[config.mk]
export PLATFORM = ihp-sg13g2
export DESIGN_NAME = io_pad_ctrl
export DESIGN_NICKNAME = d
export VERILOG_FILES = /design/src/rtl/io_pad_ctrl.sv
export SDC_FILE = /design/constraint.sdc
export NUM_CORES = 1
export LEC_CHECK = 0
export BUFFER_PORTS_ARGS = -buffer_cell sg13g2_buf_2
export CAP_MARGIN = 10
export CORE_UTILIZATION = 40
export CTS_BUF_LIST = sg13g2_buf_8
export DETAILED_ROUTE_END_ITERATION = 10
export GPL_TIMING_DRIVEN = 0
export PLACE_DENSITY = 0.76
export SETUP_SLACK_MARGIN = 0.3
export SKIP_CTS_REPAIR_TIMING = 1
export SYNTH_ARGS = -nofsm -noshare
export SYNTH_HDL_FRONTEND = slang
export SYNTH_SLANG_ARGS = --single-unit
[constraint.sdc]
create_clock -name clk -period 1 [get_ports clk]
set_clock_uncertainty 0.05 [all_clocks]
set_input_delay 0 -clock clk [delete_from_list [all_inputs] [get_ports clk]]
set_output_delay 0 -clock clk [all_outputs]
set_load 0.03 [all_outputs]
[src/rtl/io_pad_ctrl.sv]
// Pin-side port stage: PORTA/B/C output latches, pad drive/enable, input
// synchronizers, port read mux and a sticky port-B change flag.

module io_port_lane #(
  parameter int W           = 8,
  parameter int SYNC_STAGES = 2
) (
  input  logic         clk_i,
  input  logic         rst_i,
  input  logic         we_i,
  input  logic [W-1:0] wdata_i,
  input  logic [W-1:0] pin_i,
  output logic [W-1:0] lat_o,
  output logic [W-1:0] sync_o
);
  logic [W-1:0]                  lat_q, lat_d;
  logic [SYNC_STAGES-1:0][W-1:0] sync_q;

  always_comb begin
    lat_d = lat_q;
    if (we_i) lat_d = wdata_i;
  end

  // Stage 0 samples the raw pad; the top stage is the only one consumed.
  always_ff @(posedge clk_i) begin
    if (rst_i) begin
      lat_q  <= '0;
      sync_q <= '0;
    end else begin
      lat_q  <= lat_d;
      sync_q <= {sync_q[SYNC_STAGES-2:0], pin_i};
    end
  end

  assign lat_o  = lat_q;
  assign sync_o = sync_q[SYNC_STAGES-1];
endmodule

module io_pad_ctrl #(
  parameter int A_WIDTH     = 4,
  parameter int B_WIDTH     = 8,
  parameter int C_WIDTH     = 8,
  parameter int SYNC_STAGES = 2
) (
  input  logic               clk,
  input  logic               rst,
  input  logic [A_WIDTH-1:0] trisAReg,
  input  logic [B_WIDTH-1:0] trisBReg,
  input  logic [C_WIDTH-1:0] trisCReg,
  input  logic               wrEn,
  input  logic [4:0]         wrAddr,
  input  logic [7:0]         wrData,
  input  logic [4:0]         rdAddr,
  output logic [7:0]         rdData,
  input  logic [A_WIDTH-1:0] pinAIn,
  input  logic [B_WIDTH-1:0] pinBIn,
  input  logic [C_WIDTH-1:0] pinCIn,
  output logic [A_WIDTH-1:0] pinAOut,
  output logic [B_WIDTH-1:0] pinBOut,
  output logic [C_WIDTH-1:0] pinCOut,
  output logic [A_WIDTH-1:0] pinAOe,
  output logic [B_WIDTH-1:0] pinBOe,
  output logic [C_WIDTH-1:0] pinCOe,
  output logic               rbChange
);
  localparam logic [4:0] ADDR_A = 5'd5;
  localparam logic [4:0] ADDR_B = 5'd6;
  localparam logic [4:0] ADDR_C = 5'd7;

  logic [A_WIDTH-1:0] sync_a;
  logic [B_WIDTH-1:0] sync_b;
  logic [C_WIDTH-1:0] sync_c;
  logic               we_a, we_b, we_c;

  assign we_a = wrEn && (wrAddr == ADDR_A);
  assign we_b = wrEn && (wrAddr == ADDR_B);
  assign we_c = wrEn && (wrAddr == ADDR_C);

  io_port_lane #(.W(A_WIDTH), .SYNC_STAGES(SYNC_STAGES)) u_port_a (
    .clk_i(clk), .rst_i(rst), .we_i(we_a), .wdata_i(wrData[A_WIDTH-1:0]),
    .pin_i(pinAIn), .lat_o(pinAOut), .sync_o(sync_a)
  );
  io_port_lane #(.W(B_WIDTH), .SYNC_STAGES(SYNC_STAGES)) u_port_b (
    .clk_i(clk), .rst_i(rst), .we_i(we_b), .wdata_i(wrData[B_WIDTH-1:0]),
    .pin_i(pinBIn), .lat_o(pinBOut), .sync_o(sync_b)
  );
  io_port_lane #(.W(C_WIDTH), .SYNC_STAGES(SYNC_STAGES)) u_port_c (
    .clk_i(clk), .rst_i(rst), .we_i(we_c), .wdata_i(wrData[C_WIDTH-1:0]),
    .pin_i(pinCIn), .lat_o(pinCOut), .sync_o(sync_c)
  );

  // Output enable tracks TRIS directly, independent of reset.
  assign pinAOe = ~trisAReg;
  assign pinBOe = ~trisBReg;
  assign pinCOe = ~trisCReg;

  // Reads always return the synchronized pad, never the latch.
  logic [7:0] rd_a, rd_b, rd_c;
  always_comb begin
    rd_a = '0;
    rd_b = '0;
    rd_c = '0;
    rd_a[A_WIDTH-1:0] = sync_a;
    rd_b[B_WIDTH-1:0] = sync_b;
    rd_c[C_WIDTH-1:0] = sync_c;
    case (rdAddr)
      ADDR_A:  rdData = rd_a;
      ADDR_B:  rdData = rd_b;
      ADDR_C:  rdData = rd_c;
      default: rdData = 8'h00;
    endcase
  end

  // Sticky change flag: a PORTB read re-arms the snapshot and wins over set.
  logic [B_WIDTH-1:0] snap_q, snap_d;
  logic               rb_q, rb_d;
  logic               rd_b_hit, mismatch;

  assign rd_b_hit = (rdAddr == ADDR_B);
  assign mismatch = |((sync_b ^ snap_q) & trisBReg);

  always_comb begin
    snap_d = snap_q;
    rb_d   = rb_q;
    if (rd_b_hit) begin
      snap_d = sync_b;
      rb_d   = 1'b0;
    end else if (mismatch) begin
      rb_d   = 1'b1;
    end
  end

  always_ff @(posedge clk) begin
    if (rst) begin
      snap_q <= '0;
      rb_q   <= 1'b0;
    end else begin
      snap_q <= snap_d;
      rb_q   <= rb_d;
    end
  end

  assign rbChange = rb_q;
endmodule

* After elaboration in Yosys (flattened, before gate mapping) *
Index checks and enable logic that the tools add are counted.

operators by class
  reduce and logical (&&, ||, !) cells = 5
  muxes and demuxes = 1
  order comparisons = 0
  equal/unequal tests = 6
  shift-type cells = 0
  $mul = 0
  bitwise operators = 5
  div/mod/pow operators = 0
  $add $sub $neg = 0

operators by type and width
  operator                                       count
  == test 5 x 3 -> 1 bit, second input constant  6
  case mux 8 bit (3 select lines)                1
  NOT 8 bit                                      2
  AND 8 bit                                      1
  OR reduction 8 bit                             1
  XOR 8 bit                                      1
  NOT 4 bit                                      1
  logical AND 1 bit                              3
  OR reduction 2 bit                             1

word-level totals
  latch bits = 0
  ROM bits = 0
  input bits = 61
  flip-flop bits (word level) = 69
  RAM bits = 0
  logic and storage cells = 28
  memories kept = 0

* Logic depth before layout (Yosys ltp) *
Gate-level depths: netlist of the first run.

  depth in word-level cells = 3
  mapped depth = 5

* By module *
From an unflattened synthesis of the first run, not the netlist that was laid out.

unflattened totals
  cell total of the unflattened synthesis = 302
  area total of the unflattened synthesis = 5,515.5 µm²

by module, submodules not included
  module                        cells an instance  seq. area each (µm²)  area each (µm²)  instances
  io_port_lane at u_port_b ...  76                 1,175.7               1,642.0          2
  io_pad_ctrl                   112                440.9                 1,409.5          1
  io_port_lane at u_port_a      38                 587.9                 821.9            1

* Worst setup path before layout of the first run *
Ideal clock, no wire load.

  path kind = input to register
  start = input port wrEn
  end = register u_port_a.lat_q[0] (netlist: u_port_a.lat_o[0])
  stages = 4
  required time = 826 ps
  slack = 214 ps
  setup time = 124 ps
  arrival = 611 ps
  cell sequence = nor2b_2 > nand4_1 > mux2_1 > nor2b_1

on the way
  cells in the longest elaborated chain, start to end = 1

RTL lines
  what                    RTL line  RTL
  start: declaration      50        input logic wrEn,
  logical AND 1 bit       75        assign we_a = wrEn && (wrAddr == ADDR_A);
  end signal: assignment  30        lat_q <= lat_d;
  end: declaration        16        logic [W-1:0] lat_q, lat_d;

No other way between the ends.
A chain may end at the register's enable or synchronous reset.

* Worst setup path in the final report of the first run *
  start = register u_port_b.sync_q (netlist bit u_port_b.sync_o[0])
  end = output port rdData[0]

on the way
  cells in the longest elaborated chain, start to end = 1

RTL lines
  what                             RTL line  RTL
  start: declaration               17        logic [SYNC_STAGES-1:0][W-1:0] sync_q;
  start signal: assignment         31        sync_q <= {sync_q[SYNC_STAGES-2:0], pin_i};
  case mux 8 bit (3 select lines)  106       case (rdAddr)
  end: declaration                 54        output logic [7:0] rdData,

No other way between the ends.

==> results.tsv, run 1 <==
metric	value	unit
wl_per_cell	20.69	um
post_drt_via_cell_ratio	4.425	
cp-end-kind	output pin	
dp.cells	444	
taps	0	
yosysSeqAreaShare	0.6370	
synthDistinctLibCells	20	
grt_first_pass_wirelength	15520	um
grt_max_degree	17	
p_leak	363.1	nW
slowest_stage	dfrbpq_2	
yosys_warnings	1	
root_buffer	buf_8	
path_class	reg -> out	
synth.avg_cell_area	20.41	sq um
status	finished, violations left	
cp_num_buf_inv	1	
die_area	22560	sq um
worstPathArrival	0.80	ns
clock_latency	0.22	ns
io_pins	110	
synth_commonest_cells	dfrbpq_1 (69), nor2b_1 (65), mux2_1 (24)	
path_max_fanout	3	
gp_congestion	0.5037	
placed_cell_area	6902	sq um
cp_top_family	flip-flops	
slowest_delay	0.19	ns
violations	max-fanout violations	
synth_top_area_frac	0.6370	
rsz0062_at_grt	yes	
crit_chain	mux2_1 > a22oi_1 > nor2_1 > buf_2	
initial_utilization	0.4079	
ir_drop	8.824	mV
dr.pass1.iters	4	
crit_required	0.95	ns
drive_gt1_frac	0.3192	
n_antenna_cell	0	
yosys.area.top_type	dfrbpq_1	
synth_most_common_cell	dfrbpq_1	
cts_tree	built	
port-buffer-count	107	
wl_metal4	97	um
grt_pass1_vias	2355	
yosys-top-cells-area	dfrbpq_1 (64%), nor2b_1 (11%), mux2_1 (8.2%)	
route.metal3.wl	4387	um
fp.dieH	150.2	um
vias	2301	
drc	0	
clock-sinks	69	
wirelength	10760	um
fin_cells	520	
area_delta_synth_final	52.38	%
postLayoutCellArea	8087	sq um
ys_ff_latch	69	
slew_headroom	0.9290	
cts.clk_slew.worst_paths	0.03	ns
ant_nets	0	
report.final.slew_viol_count	0	
seqCellArea	3395	sq um
syn_inst	260	
drv_cap	0	
setup_viol	0	
rows	30	
fin_nets	568	
post-route-period-util	0.8542	
drv_fanout	1	
reg2reg_depth	5	
fillers	677	
cts_buffers	17	
fin_crit	0.8542	ns
clock.fmax	1171	MHz
cp_num_cells	4	
track_usage	0.06380	
post-route-util	0.6216	
antenna_found_initial	0	
drt-metal2-wl	6276	um
worstMarginPinSlew	0.1780	ns
syn_area	5307	sq um
dp_hpwl	8395	um
clk_path_buf_depth	2	
synth_flop_cell	dfrbpq_1	
coreArea	13010	sq um
drt_iter0_markers	71	
htreeDepth	4	
hp-class	in -> reg	
top_layer_used	Metal4	
die_x	150.2	um
holdPathStages	3	
multi_input_area	1742	sq um
worst_setup_path_start_kind	flop	
grt_overflow	0	
hold_viol	0	
power_density	783.8	nW/um^2
==> worst min-delay path: cells and delay by family <==
kind	cells	cell delay, ns
AND/OR/NAND/NOR	1	0.11
buffers and inverters	1	0.12
AO/OA/AOI/OAI	1	0.03
==> cells in the final DEF, fill, tap and decap left out <==
master,Yosys,routed
tiehi,1,69
nor4_2,1,1
buf_2,3,113
nor2_1,8,5
buf_1,8,24
dfrbpq_1,69,61
nor2_2,0,3
nand2b_1,9,9
and4_1,1,1
a21oi_1,14,11
xor2_1,8,8
nor2b_2,2,6
nand2_2,0,8
buf_8,1,21
buf_16,0,1
inv_1,23,38
nor2b_1,65,61
or2_1,3,3
dfrbpq_2,0,8
a22oi_1,7,7
dlygate4sd3_1,0,29
mux2_1,24,24
nand2_1,9,1
nand4_1,3,3
buf_4,1,2
a21oi_2,0,3
==> cells by family (layout without fill, tap and decap cells) <==
group                  Yosys count  count (layout)  share of synthesized area
AO/OA/AOI/OAI                   21              21                    0.03824
XOR/XNOR                         8               8                    0.02188
buffers and inverters           36             228                    0.04684
flip-flops                      69              69                     0.6370
multiplexers                    24              24                    0.08206
other                            1              69                   0.001368
AND/OR/NAND/NOR                101             101                     0.1727
==> final cells by class <==
cell class	instances	area share
Buffer	13	0.01974
Clock buffer	17	0.04958
Multi-Input combinational cell	154	0.2154
Clock inverter	15	0.01010
Tie cell	69	0.06193
Timing Repair Buffer	160	0.2080
Sequential cell	69	0.4198
Inverter	23	0.01548
==> layer usage <==
layer | track usage | up-vias
Metal4 | 0 | 0
Metal5 | 0 | -
Metal2 | 0.1655 | 952
Metal3 | 0.09737 | 26
Metal1 | - | 1323
==> power breakdown <==
part / switching, W / internal, W
Clock: 0.000752 / 0.00128
Combinational: 0.000210 / 0.000251
Sequential: 0.0000188 / 0.00383
Total: 0.000980 / 0.00536
==> metrics by stage <==
step           setup TNS (ns)  total power (W)  setup WS (ns)  hold slack (ns)
6_report                    0         0.006339         0.1458          0.02109
5_1_grt                     0         0.006571        0.06418          0.03481
4_1_cts                     0         0.006301       0.007579          -0.1359
3_5_place_dp           -1.183         0.004247        -0.2258           0.1039
3_3_place_gp                0         0.004229        0.02333           0.1040
2_1_floorplan               0         0.004083         0.2173          0.02551
==> flip-flops by register name (all words and copies together) (netlist names) <==
name             count
snap_q               8
u_port_a.sync_q      4
u_port_b.sync_o      8
u_port_c.sync_o      8
u_port_c.sync_q      8
u_port_b.sync_q      8
rbChange             1
u_port_a.sync_o      4
u_port_c.lat_o       8
u_port_b.lat_o       8
u_port_a.lat_o       4
==> final timing paths <==
check                           from            endpoint  slack, ns
setup / recovery  u_port_b.sync_o[0]           rdData[0]       0.15
hold / removal                   rst            rbChange       0.02
setup reg to reg  u_port_b.sync_o[6]            rbChange       0.16
hold reg to reg   u_port_b.sync_q[6]  u_port_b.sync_o[6]       0.21
No activity file was read; power rests on OpenSTA's default activity.
==> run 2, diff against run 1 <==
--- a/config.mk
+++ b/config.mk
@@ -5,6 +5,7 @@
 export SDC_FILE = /design/constraint.sdc
 export NUM_CORES = 1
 export LEC_CHECK = 0
+export ABC_AREA = 1
 export BUFFER_PORTS_ARGS = -buffer_cell sg13g2_buf_2
 export CAP_MARGIN = 10
 export CORE_UTILIZATION = 40
==> run 2 against run 1 <==
Synthesized cell count rose by 17%. Combinational power barely moved. Routed wire length rose by 4.2%. Cell area rose by 0.38%. The flow finishes with violations (negative hold slack, max-fanout violations). Maximum frequency fell by 3.0%. Largest cell class unchanged. Worst hold slack got worse by 0.031 ns. Register-to-register slack improved by 0.04 ns.
==> results.tsv, run 2 <==
metric	value	unit	change
status	finished, violations left		
violations	negative hold slack, max-fanout violations		
die_x	150.1	um	about the same
grt_overflow	0		unchanged
cp-end-kind	output pin		
io_pins	110		unchanged
wirelength	11210	um	+4.2%
initial_utilization	0.4077		about the same
worstPathArrival	0.83	ns	+0.03 ns
drv_fanout	1		unchanged
synth_commonest_cells	dfrbpq_1 (69), inv_1 (56), nor2b_1 (43)		
rr_startpoint	snap_q[4]		
synth_most_common_cell	dfrbpq_1		
path_class	in -> out		
post-route-period-util	0.8807		+0.02652
drv_cap	0		unchanged
ant_nets	0		unchanged
yosysSeqAreaShare	0.6374		about the same
syn_area	5303	sq um	about the same
wl_per_cell	19.94	um	-3.6%
syn_inst	305		+17%
drive_gt1_frac	0.3185		-0.0007254
grt_first_pass_wirelength	15880	um	+2.3%
slowest_delay	0.12	ns	-0.07 ns
fin_tns_setup	0	ns	unchanged
holdPathStages	3		unchanged
synthDistinctLibCells	22		+10%
rsz0062_at_grt	yes		
clock_latency	0.22	ns	about the same
taps	0		unchanged
fillers	654		-3.4%
synth_flop_cell	dfrbpq_1		
final_cell_mix	buf_2 (113), tiehi (69), inv_1 (66), dfrbpq_1 (63), nor2b_1 (42)		
crit_required	0.95	ns	about the same
area_delta_synth_final	53.06	%	
cts_buffers	17		unchanged
r2r_slack	0.20	ns	+0.04 ns
ys_ff_latch	69		unchanged
yosys_warnings	1		unchanged
grt_max_degree	17		unchanged
hp-class	in -> reg		
report.final.slew_viol_count	0		unchanged
yosys.area.top_type	dfrbpq_1		
vias	2479		+7.7%
clock-sinks	69		unchanged
cts_tree	built		
fp.dieH	150.1	um	about the same
drt_iter0_markers	91		+28%
htreeDepth	4		unchanged
antenna_found_initial	0		unchanged
worst_setup_path_start_kind	input pin		
clk_path_buf_depth	2		unchanged
post_drt_via_cell_ratio	4.411		-0.32%
die_area	22540	sq um	about the same
rows	30		unchanged
hold_path_end	snap_q[7]		
p_leak	368.3	nW	+1.4%
p_total	0.006331	W	-0.13%
grt_pass1_vias	2449		+4.0%
fin_crit	0.8807	ns	+0.02652 ns
yosys-top-cells-area	dfrbpq_1 (64%), nor2b_1 (7.4%), inv_1 (5.7%)		
power_density	779.9	nW/um^2	-0.51%
fin_cells	562		+8.1%
ir_drop	8.036	mV	-8.9%
root_buffer	buf_8		
slowest_stage	nor3_2		
slew_headroom	0.8888		-0.04018
rr_endpoint	rbChange		
path_max_fanout	5		+2
clock.fmax	1135	MHz	-3.0%
dr.pass1.iters	4		unchanged
cts.clk_slew.worst_paths	0.03	ns	about the same
setup_viol	0		unchanged
post-route-util	0.6240		+0.002371
port-buffer-count	109		+1.9%
crit_chain	buf_16 > nand2b_2 > nor3_2 > nand2_2 > buf_8 > buf_16 > nor2_2 > a21oi_2 > nand2_2 > buf_8		
worstMarginPinSlew	0.2787	ns	+0.1007 ns
hold_slack	-0.01010	ns	-0.03119 ns
gp_congestion	0.6044		+20%
reg2reg_depth	5		unchanged
dp_hpwl	8419	um	+0.28%
hold_path_startpoint	rst		
layout_commonest_cell	buf_2		
fin_nets	614		+8.1%
synth_top_area_frac	0.6374		about the same
drc	0		unchanged
coreArea	13010	sq um	unchanged
track_usage	0.06416		+0.0003587
hold_viol	2		+2
n_antenna_cell	0		unchanged
dp.cells	492		+11%
synth.avg_cell_area	17.39	sq um	-15%
-- run 2: final cells by class --
| class | count | area [sq um] | share of cell area |
|---|---|---|---|
| buffer | 10 | 105.2 | 0.01296 |
| clock buffer | 17 | 401.0 | 0.04940 |
| clock inverter | 11 | 59.88 | 0.007376 |
| inverter | 59 | 332.0 | 0.04090 |
| multi-input combinational | 166 | 1553 | 0.1913 |
| sequential | 69 | 3391 | 0.4177 |
| tie | 69 | 500.8 | 0.06169 |
| timing repair buffer | 161 | 1774 | 0.2186 |
-- run 2: routing by layer --
layer	vias to the layer above	wire, um	GRT usage
Metal2	1014	7013	0.1766
Metal5	-	0	0
Metal1	1429	-	-
Metal3	36	4019	0.09007
Metal4	0	176	0
-- run 2: cell families after synthesis --
family,synth area share
AND/OR/NAND/NOR,0.1779
other,0.001368
flip-flops,0.6374
AO/OA/AOI/OAI,0.09921
XOR/XNOR,0.002737
buffers and inverters,0.08142
-- run 2: where the power goes --
group          total (W)  switching (W)  internal [W]
clock            0.00202       0.000750       0.00127
sequential       0.00385      0.0000178       0.00383
combinational   0.000463       0.000225      0.000238
total            0.00633       0.000993       0.00534
-- run 2: worst max-delay path by stage --
stage / from / to / slack [ns] / depth (start not counted)
2_1_floorplan: u_port_b.sync_o[3] / rbChange / 0.32 / 7
3_3_place_gp: rdAddr[3] / rdData[2] / 0.1 / 6
3_5_place_dp: rdAddr[3] / rdData[2] / -0.06 / 10
4_1_cts: rdAddr[3] / rdData[2] / -0.1 / 10
5_1_grt: rdAddr[3] / rdData[1] / 0.06 / 10
6_report: rdAddr[3] / rdData[0] / 0.12 / 10
-- run 2: stage by stage --
stage / worst slack (ns) / area (sq um)
after floorplan: 0.3219 / 5797
after global placement: 0.09876 / 6786
after detailed placement: -0.05649 / 6858
after CTS: -0.09579 / 7319
after global routing: 0.05768 / 8118
final: 0.1193 / 8118
-- run 2: worst max-delay path, delay by kind of cell --
family	cells	cell delay [ns]
AND/OR/NAND/NOR	5	0.47
buffers and inverters	4	0.31
AO/OA/AOI/OAI	1	0.05
==> run 3, diff against run 2 <==
--- a/config.mk
+++ b/config.mk
@@ -9,7 +9,7 @@
 export BUFFER_PORTS_ARGS = -buffer_cell sg13g2_buf_2
 export CAP_MARGIN = 10
 export CORE_UTILIZATION = 40
-export CTS_BUF_LIST = sg13g2_buf_8
+export CTS_BUF_LIST = sg13g2_buf_16
 export DETAILED_ROUTE_END_ITERATION = 10
 export GPL_TIMING_DRIVEN = 0
 export PLACE_DENSITY = 0.76
==> run 3 against run 2 <==
The flow still finishes with violations (negative hold slack, max-fanout violations). Sequential share of layout area down 1.8 points. Register-to-register slack better by 0.03 ns. Largest power group unchanged. Maximum frequency down 0.97%. Non-clock buffer count up 1. Worst setup slack worse by 0.0086 ns. Flip-flop and latch count unchanged. Global-route usage up 0.081 points. Clock power up 69%. Die area unchanged.
==> results.tsv, run 3 (synthesis results as in run 2) <==
metric	value	unit	change
ant_nets	0		unchanged
cts.clk_slew.worst_paths	0.02	ns	about the same
path_max_fanout	5		unchanged
clock_power_share	0.442		+0.123
dr.pass1.iters	4		unchanged
violations	negative hold slack, max-fanout violations		
setup_viol	0		unchanged
post-route-period-util	0.8893		+0.008605
rsz0062_at_grt	yes		
switchingPower	0.001185	W	+19%
share_seq_of_total_power	0.498		-0.110
intPower	0.006553	W	+23%
clk_path_buf_depth	2		unchanged
htreeDepth	4		unchanged
cts_buffers	17		unchanged
grt_first_pass_wirelength	16050	um	+1.1%
cp-end-kind	output pin		
root_buffer	buf_16		
hold_slack	-0.005165	ns	+0.004932 ns
grt_pass1_vias	2455		+0.24%
n_antenna_cell	0		unchanged
wirelength	11220	um	about the same
p_total	0.007738	W	+22%
dp_hpwl	8419	um	unchanged
wl_per_cell	19.93	um	about the same
fin_crit	0.8893	ns	+0.008605 ns
cts_tree	built		
fp.dieH	150.1	um	unchanged
layout_commonest_cell	buf_2		
antenna_found_initial	0		unchanged
report.final.slew_viol_count	0		unchanged
slew_headroom	0.8814		-0.007489
coreArea	13010	sq um	unchanged
setup_ws	0.1107	ns	-0.008605 ns
final_cell_mix	buf_2 (114), tiehi (69), inv_1 (66), dfrbpq_1 (65), nor2b_1 (42)		
crit_required	0.95	ns	about the same
grt_overflow	0		unchanged
die_area	22540	sq um	unchanged
grt_max_degree	17		unchanged
clock-sinks	69		unchanged
fin_nets	615		+0.16%
p_leak	361.2	nW	-1.9%
io_pins	110		unchanged
track_usage	0.06496		+0.0008070
clock.fmax	1124	MHz	-0.97%
path_class	in -> out		
gp_congestion	0.6044		unchanged
taps	0		unchanged
worstMarginPinSlew	0.2975	ns	+0.01878 ns
p_comb_frac	0.060		-0.013
worst_setup_path_start_kind	input pin		
post_drt_via_cell_ratio	4.519		+2.4%
dp_slack	-0.05649	ns	unchanged
vias	2544		+2.6%
drc	0		unchanged
drt_iter0_markers	89		-2.2%
ir_drop	21.48	mV	+170%
sw_frac_of_total	0.1531		-0.003676
rows	30		unchanged
drv_cap	0		unchanged
hp-class	in -> reg		
die_x	150.1	um	unchanged
power_density	912.1	nW/um^2	+17%
hold_viol	1		-1
clock_latency	0.21	ns	about the same
worstPathArrival	0.84	ns	about the same
drive_gt1_frac	0.3179		-0.0005657
port-buffer-count	109		unchanged
drv_fanout	1		unchanged
area_delta_synth_final	59.97	%	
status	finished, violations left		
initial_utilization	0.4077		unchanged
## run 3: changes by cell type in the layout (fill, tap and decap cells not counted), sizes merged
cell | before | now
buf | 160 | 161
## run 3: cell type report
type / instances / area (sq um)
fillers: 606 / 4525
flip-flops and latches: 69 / 3387
repair buffers: 162 / 1767
multi-input cells: 166 / 1560
clock buffers: 17 / 771.1
tie cells: 69 / 500.8
inverters: 59 / 332.0
plain buffers: 10 / 105.2
clock inverters: 11 / 59.88
## run 3: path summary, 6_finish.rpt
path	start	to	slack [ns]	cells past startpoint
worst min register to register	u_port_c.sync_q[0]	u_port_c.sync_o[0]	0.20	1
worst max-delay path	rdAddr[3]	rdData[2]	0.11	10
worst max register to register	u_port_b.sync_o[0]	rbChange	0.23	7
worst min-delay path	rst	snap_q[7]	-0.005	3
## run 3: per-layer routing
layer / routed length [um] / vias to the layer above / global-route usage / share of wire
Metal4: 152 / 0 / 0 / 0.014
Metal2: 7019 / 1066 / 0.1801 / 0.63
Metal1: - / 1433 / - / -
Metal3: 4047 / 45 / 0.09023 / 0.36
Metal5: 0 / - / 0 / 0
## run 3: power groups by stage
stage / clock, W / combinational [W] / sequential (W)
after floorplan: 0 / 0.000188 / 0.00389
after global placement: 0 / 0.000351 / 0.00388
after detailed placement: 0 / 0.000366 / 0.00388
after CTS: 0.00347 / 0.000368 / 0.00385
after global routing: 0.00356 / 0.000505 / 0.00386
final: 0.00342 / 0.000463 / 0.00385
## run 3: through the flow
stage                     hold WS [ns]  area [sq um]    util  setup TNS (ns)  instances
after floorplan                0.02551          5797       -               0        373
after global placement          0.1031          6786  0.5216               0        482
after detailed placement        0.1033          6858  0.5272         -0.2224        492
after CTS                      -0.1269          7689  0.5911         -0.2296        520
after global routing          0.007438          8484  0.6522               0        563
final                        -0.005165          8484  0.6522               0        563
## run 3: worst max-delay path: stages
cell and delay [ns]:
buf_16 0.06, nand2b_2 0.10, nor3_2 0.12, nand2_2 0.10
buf_8 0.09, buf_16 0.07, nor2b_2 0.08, a21oi_2 0.06
nand2_2 0.07, buf_8 0.09
